`src/rtl/i2s_rx_deserializer.sv`:
```
// I2S receive deserializer.
// Oversamples bclk/lrclk/sdata in the clk domain and assembles signed
// left/right words, presented together with a one-clk sample_valid strobe.
// A slot that ends before WIDTH bits were captured raises a one-clk frame_err.
module i2s_rx_deserializer #(
   parameter int WIDTH       = 16,
   parameter int SYNC_STAGES = 2
) (
   input  logic             clk,
   input  logic             reset,
   input  logic             bclk,
   input  logic             lrclk,
   input  logic             sdata,
   output logic [WIDTH-1:0] left_out,
   output logic [WIDTH-1:0] right_out,
   output logic             sample_valid,
   output logic             frame_err
);
   localparam int CW = $clog2(WIDTH + 1);
   localparam logic [CW-1:0] CNT_FULL = CW'(WIDTH);
   localparam logic [CW-1:0] CNT_LAST = CW'(WIDTH - 1);

   typedef enum logic [1:0] {WAIT_SYNC, LEFT, RIGHT} state_t;

   state_t                 state;
   logic [SYNC_STAGES-1:0] bclk_sync, lr_sync, sd_sync;
   logic                   bclk_q, lr_prev, left_ok;
   logic [CW-1:0]          bit_cnt;
   logic [WIDTH-2:0]       shift;      // earlier bits of the word; newest bit is appended
   logic [WIDTH-1:0]       left_hold;

   logic                   bclk_s, lr_s, sd_s;
   logic                   rise, change, capture, last_bit;
   logic [WIDTH-1:0]       shift_next;

   assign bclk_s = bclk_sync[SYNC_STAGES-1];
   assign lr_s   = lr_sync[SYNC_STAGES-1];
   assign sd_s   = sd_sync[SYNC_STAGES-1];

   // Rise of the synchronized bit clock; an lrclk change at a rise opens a new slot
   // and its data bit is the I2S one-bit-delay bit, so it is never captured.
   assign rise       = bclk_s & ~bclk_q;
   assign change     = rise & (lr_s != lr_prev);
   assign capture    = rise & ~change & (state != WAIT_SYNC) & (bit_cnt < CNT_FULL);
   assign last_bit   = capture & (bit_cnt == CNT_LAST);
   assign shift_next = {shift, sd_s};

   // Synchronize the three serial inputs and keep the previous bclk for edge detection
   always_ff @(posedge clk or posedge reset) begin
      if (reset) begin
         bclk_sync <= '0;
         lr_sync   <= '0;
         sd_sync   <= '0;
         bclk_q    <= 1'b0;
      end else begin
         bclk_sync <= {bclk_sync[SYNC_STAGES-2:0], bclk};
         lr_sync   <= {lr_sync[SYNC_STAGES-2:0], lrclk};
         sd_sync   <= {sd_sync[SYNC_STAGES-2:0], sdata};
         bclk_q    <= bclk_s;
      end
   end

   // Slot FSM, bit capture and registered output words/strobes
   always_ff @(posedge clk or posedge reset) begin
      if (reset) begin
         state        <= WAIT_SYNC;
         lr_prev      <= 1'b0;
         left_ok      <= 1'b0;
         bit_cnt      <= '0;
         shift        <= '0;
         left_hold    <= '0;
         left_out     <= '0;
         right_out    <= '0;
         sample_valid <= 1'b0;
         frame_err    <= 1'b0;
      end else begin
         sample_valid <= 1'b0;
         frame_err    <= 1'b0;
         if (rise) lr_prev <= lr_s;
         if (change) begin
            // bit_cnt here is still the count of the slot that just ended
            frame_err <= (state != WAIT_SYNC) && (bit_cnt < CNT_FULL);
            bit_cnt   <= '0;
            case (state)
               WAIT_SYNC: if (!lr_s) begin   // a change to 0 is always a full 1->0 edge
                  state   <= LEFT;
                  left_ok <= 1'b0;
               end
               LEFT:      state <= RIGHT;
               RIGHT: begin
                  state   <= LEFT;
                  left_ok <= 1'b0;
               end
               default:   state <= WAIT_SYNC;
            endcase
         end else if (capture) begin
            shift   <= shift_next[WIDTH-2:0];
            bit_cnt <= bit_cnt + CW'(1);
            if (last_bit) begin
               if (state == LEFT) begin
                  left_hold <= shift_next;
                  left_ok   <= 1'b1;
               end else if (left_ok) begin
                  left_out     <= left_hold;
                  right_out    <= shift_next;
                  sample_valid <= 1'b1;
               end
            end
         end
      end
   end
endmodule
```
`config.mk`:
```
export PLATFORM = asap7
export DESIGN_NAME = i2s_rx_deserializer
export DESIGN_NICKNAME = d
export VERILOG_FILES = /design/src/rtl/i2s_rx_deserializer.sv
export SDC_FILE = /design/constraint.sdc
export NUM_CORES = 1
export LEC_CHECK = 0
export BUFFER_PORTS_ARGS = -buffer_cell BUFx2_ASAP7_75t_R
export CAP_MARGIN = 5
export CORE_UTILIZATION = 40
export CORNER = WC
export CTS_BUF_LIST = BUFx8_ASAP7_75t_R
export CTS_CLUSTER_SIZE = 10
export DETAILED_ROUTE_END_ITERATION = 16
export GPL_ROUTABILITY_DRIVEN = 0
export SETUP_SLACK_MARGIN = 2.0
export SLEW_MARGIN = 20
export SYNTH_ARGS = -nofsm -noshare
export SYNTH_HDL_FRONTEND = slang
export SYNTH_SLANG_ARGS = --single-unit
```
`constraint.sdc`:
```
# times in ps, capacitances in fF
create_clock -name clk -period 490 [get_ports clk]
set_clock_uncertainty 5 [all_clocks]
set_input_delay 73.5 -clock clk [delete_from_list [all_inputs] [get_ports clk]]
set_output_delay 73.5 -clock clk [all_outputs]
set_load 5 [all_outputs]
```
==> results of run 1 <==
[sequential cells by signal (all words and copies together) (netlist names)]
signal	flops
shift	15
sd_sync	2
sample_valid	1
state	2
bclk_q	1
frame_err	1
left_out	16
bit_cnt	5
left_ok	1
right_out	16
lr_prev	1
bclk_sync	2
lr_sync	2
left_hold	16
[area by class of cell]
class,instances,area share
well taps,86,0.03888
clock buffers,9,0.02441
flip-flops and latches,81,0.4760
clock inverters,5,0.004747
tie cells,81,0.05493
repair buffers,51,0.06261
inverters,80,0.05538
multi-input cells,165,0.2830
[routing by layer]
metal  share of wire  vias to the layer above  GRT usage
M1                 -                     1356          -
M3              0.48                      201     0.1229
M7                 0                        -          0
M2              0.41                     2064     0.1570
M4             0.076                       38    0.01935
M5             0.038                        0    0.03020
M6                 0                        0          0
[cells in the mapped netlist, types with 2 or more instances]
cell type    count  area [sq um]
OA21x2          66         6.736
OA211x2          2        0.2333
INVx1           79         3.455
AO21x1           2        0.1750
XNOR2x2          3        0.4811
DFFASRHQNx1     81         30.71
BUFx2           19         1.385
BUFx3            5        0.4374
AND2x2           3        0.2624
BUFx6f           5        0.7290
AND5x2           3        0.8748
NAND2x1         16         1.400
AND3x1           6        0.5249
OR5x1           48         5.599
OAI21x1          2        0.2333
OR3x1            2        0.1750
[cell families after synthesis]
group	synth area share
flip-flops	0.5573
XOR/XNOR	0.01164
other	0.0007939
buffers and inverters	0.1106
AO/OA/AOI/OAI	0.1424
AND/OR/NAND/NOR	0.1773
[through the flow]
step           hold slack, ps  power [mW]  area (sq um)
4_1_cts                 15.97      0.3303         64.50
3_5_place_dp            63.51      0.2284         62.40
2_1_floorplan           49.64      0.2204         58.60
6_report                18.87      0.3282         64.50
3_3_place_gp            62.93      0.2273         62.40
5_1_grt                 13.31      0.3418         64.50
[worst max-delay path by stage]
stage | from | end | slack (ps) | depth (start not counted)
floorplan | reset | bclk_q | 37 | 1
global placement | state[1] | left_out[13] | 57 | 5
CTS | state[1] | right_out[9] | 50 | 5
finish | state[1] | right_out[9] | 43 | 5
global route | state[1] | right_out[9] | 33 | 5
detailed placement | state[1] | left_out[13] | 53 | 5
[placed cells by master, fill, tap and decap left out, types with 2 or more instances in the layout]
master and instances:
INVx2 3, BUFx8 9, AND3x1 6, NAND2x1 16
OAI21x1 2, AND2x2 3, AND5x2 3, OA211x2 2
OA21x2 66, BUFx6f 3, OR5x1 48, INVx1 79
AO21x1 2, INVx4 2, XNOR2x2 3, TIEHIx1 81
OR3x1 2, BUFx2 45, BUFx5 2, DFFASRHQNx1 81
[critical path, delay by kind of cell (launching register included)]
kind            cells  cell delay [ps]
simple gates        3              187
flops               1              122
compound gates      1               47
buf+inv             1               43
[power groups by stage]
stage	clock [mW]	combinational (mW)	sequential, mW
2_1_floorplan	0	0.0731	0.147
3_3_place_gp	0	0.0787	0.149
3_5_place_dp	0	0.0794	0.149
4_1_cts	0.104	0.0801	0.147
5_1_grt	0.109	0.0848	0.148
6_report	0.102	0.0800	0.146
==> flow_summary.ini, run 1 <==
[pwr]
power_frac_comb = 0.244
clkPwrFrac = 0.310
irDropWorstVdd_mv = 1.824
p_int_uw = 215.3
sw_frac_of_total = 0.3420
seqPwrFrac = 0.446
p_leak_nw = 628.9
powerDensity_nw_per_um2 = 5088
p_sw_uw = 112.2

[synth]
async_reset_ff_frac = 1.000
synth-seq-cells = 81
ys_warn_count = 1
ys_seq_area_frac = 0.5573
synth-main-ff-cell = DFFASRHQNx1
avgSynthCellArea_sq_um = 0.1548
netlist_area_sq_um = 55.10
yosysUniqueCellTypes = 30
synth_cells = 356

[grt]
gr-total-overflow = 0
grt_pass1_wl_um = 1624
grt_max_degree = 52
first_global_vias = 3280
grtUsageTotal = 0.06657

[timing]
tightest_slew_ps = 193.1
maxSlewHeadroom = 0.3966
fin_setup_tns_ps = 0
hold_viol = 0
period_needed_ps = 446.9
fin_crit_sh = 0.9120
finalMaxSlewViolations = 0
worst_slack_ps = 43.14
fmaxAchievable_ghz = 2.238
setup_viol = 0
rsz0062_at_grt = false

[critical_path]
slowest_stage = DFFASRHQNx1
crit_path_end_kind = register
critical_path_class = reg -> reg
path_max_fanout = 32
reg2reg_slack_ps = 43
r2r_end = right_out[9]
worstRegToRegCells = 5
required_ps = 531
critPathLaunchType = register
slowest_delay_ps = 122
r2r_start = state[1]
cp.arrival_ps = 488
critical_path.most_common_cell = AND5x2
worstPathCellList = NAND2x2, AND5x2, AND5x2, BUFx6f, OA21x2

[worst_hold_path]
min_path_type = in -> reg
hold_end = bclk_sync[0]
whs_path_depth = 2
min_from = bclk

[cts]
cts_resized = 0
clkTransAtPathRegs_ps = 22
cts_buffers = 9
cts_tree = done
cts_buffer_depth = 2
clk_latency_ps = 76
cts_hold_buf = 3
cts_root_buf = BUFx8
h-tree-depth = 3
clock-sinks = 81
cts_setup_buffers = 0

[layout]
final_nets = 474
multi_input_area_sq_um = 18.25
final-seq-area_sq_um = 30.71
diodes = 0
fin_cells = 558
drive_above_1_share = 0.3136
area_growth_pct = 17.07
fillerInstances = 686
final_core_util = 0.4763

[drt]
vias = 3659
drc = 0
wl_m2_um = 398
routed_via_density = 6.557
wl_m4_um = 75
routed_wl_um = 982
firstDrtPassIters = 4
antenna_left = 0
drt-initial-drc-count = 90
wl_m3_um = 471
wl_per_cell_um = 1.760

[die]
dieArea_sq_um = 188.7
initial_core_util = 0.4069
rows = 43
dieWidth_um = 13.74
fp.dieH_um = 13.74
coreArea_sq_um = 135.4
io_pins = 39

[place]
dp.cells = 541
io_buffer_count = 38
place_hpwl_um = 665.9
pre_cts_ws_ps = 53.13

[run_status]
status = completed

[run]
max_cap_violations = 0
Power figures use the tool's default switching activity.
==> inputs of run 2 (changes only) <==
CORE_MARGIN = 1.2   (was default)
PLACE_DENSITY_LB_ADDON = 0.05   (was default)
==> run 2 against run 1 <==
Against the previous run: flip-flop and latch count stayed put; sequential share of layout area is 0.097 points higher; clock power hardly changed; wire length is 9.4% higher; first-iteration DRC count is 16% lower; fmax is 2.1% lower; core utilization is 1.0 points higher; hold slack worse by 2.1 ps; critical endpoint is now left_out[0]; largest cell class unchanged; highest routed layer unchanged.
==> flow_summary.ini, run 2 (synthesis gave the netlist of run 1 again) <==
[layout]
design_area_sq_um = 64.37
area_growth_pct = 16.83
final_cell_mix = 81 x DFFASRHQNx1, 81 x TIEHIx1, 80 x INVx1
drive_above_1_share = 0.3129
final_core_util = 0.4867
final_nets = 474
fin_cells = 557
reg_top3 = left_hold (16), left_out (16), right_out (16)
diodes = 0

[timing]
period_needed_ps = 456.3
rsz0062_at_grt = false
fin_crit_sh = 0.9312
fmaxAchievable_ghz = 2.192
hold_ws_ps = 16.73
finalMaxSlewViolations = 0
fin_setup_tns_ps = 0
hold_viol = 0
tightest_slew_ps = 241.4
setup_viol = 0
maxSlewHeadroom = 0.2457
worst_slack_ps = 33.72

[cts]
cts_root_buf = BUFx8
cts_buffers = 9
clock-sinks = 81
clkTransAtPathRegs_ps = 24
cts_setup_buffers = 0
cts_tree = done
cts_buffer_depth = 2
clk_latency_ps = 77
h-tree-depth = 3

[run]
max_cap_violations = 0

[critical_path]
required_ps = 532
critPathLaunchType = register
critical_path_class = reg -> reg
crit_path_end_kind = register
path_max_fanout = 19
cp.arrival_ps = 498

[grt]
gr-total-overflow = 0
grt_pass1_wl_um = 1719
use_m4 = 0.01625
grtUsageTotal = 0.06987
grt_max_degree = 52
global_route.usage.m3 = 0.1412
use_m2 = 0.1574
globalRoute.busiestLayer = M2
first_global_vias = 3290

[drt]
drt-initial-drc-count = 76
antenna_left = 0
routed_via_density = 6.501
wl_per_cell_um = 1.928
firstDrtPassIters = 3
vias = 3621
routed_wl_um = 1074
drc = 0

[die]
coreArea_sq_um = 132.3
dieWidth_um = 14.14
fp.dieH_um = 14.14
io_pins = 39
dieArea_sq_um = 199.8
initial_core_util = 0.4166
rows = 42

[run_status]
status = completed

[pwr]
p_leak_nw = 623.6
irDropWorstVdd_mv = 1.933
finalPower_uw = 329.6
powerDensity_nw_per_um2 = 5121

[place]
place_area_sq_um = 62.24
pre_cts_ws_ps = 37.62
dp.cells = 539
io_buffer_count = 38
place_hpwl_um = 703

[worst_hold_path]
min_path_type = in -> reg
[run 2: where the power goes]
group,internal [mW],total [mW],switching [mW]
Sequential,0.132,0.147,0.0148
Clock,0.0512,0.103,0.0519
Combinational,0.0323,0.0797,0.0470
Total,0.215,0.330,0.114
[run 2: cell type report]
| type | count | area [sq um] |
|---|---|---|
| inverters | 80 | 3.572 |
| clock inverters | 6 | 0.3353 |
| well taps | 84 | 2.449 |
| fillers | 748 | 67.90 |
| clock buffers | 9 | 1.575 |
| flip-flops and latches | 81 | 30.71 |
| multi-input cells | 165 | 18.25 |
| repair buffers | 51 | 3.937 |
| tie cells | 81 | 3.543 |
[run 2: worst max-delay path: stages, from the launching register on]
cell and delay, ps:
DFFASRHQNx1 123, NAND2x2 46, AND5x2 76, AND5x2 67, BUFx3 56, OA21x2 47
[run 2: path summary, 6_finish.rpt]
path                               from      endpoint  slack [ps]  cells past startpoint
min in group asynchronous         reset    lr_sync[0]          40                      2
setup / recovery               state[1]   left_out[0]          34                      5
setup reg to reg               state[1]   left_out[0]          34                      5
max in group asynchronous         reset  left_hold[9]         306                      3
hold / removal                    sdata    sd_sync[0]          17                      2
hold reg to reg            bclk_sync[0]  bclk_sync[1]          64                      1
[run 2: per-layer routing]
layer / vias to the layer above / wire length [um]
M4: 37 / 46
M3: 139 / 552
M5: 0 / 32
M1: 1357 / -
M7: - / 0
M2: 2088 / 443
M6: 0 / 0
[run 2: timing repair]
action / 4_1_cts / 5_1_grt
hold buffers: 3 / 0
gates resized for setup: 0 / 0
setup endpoints to repair: 0 / 0
hold endpoints to repair: 3 / 0
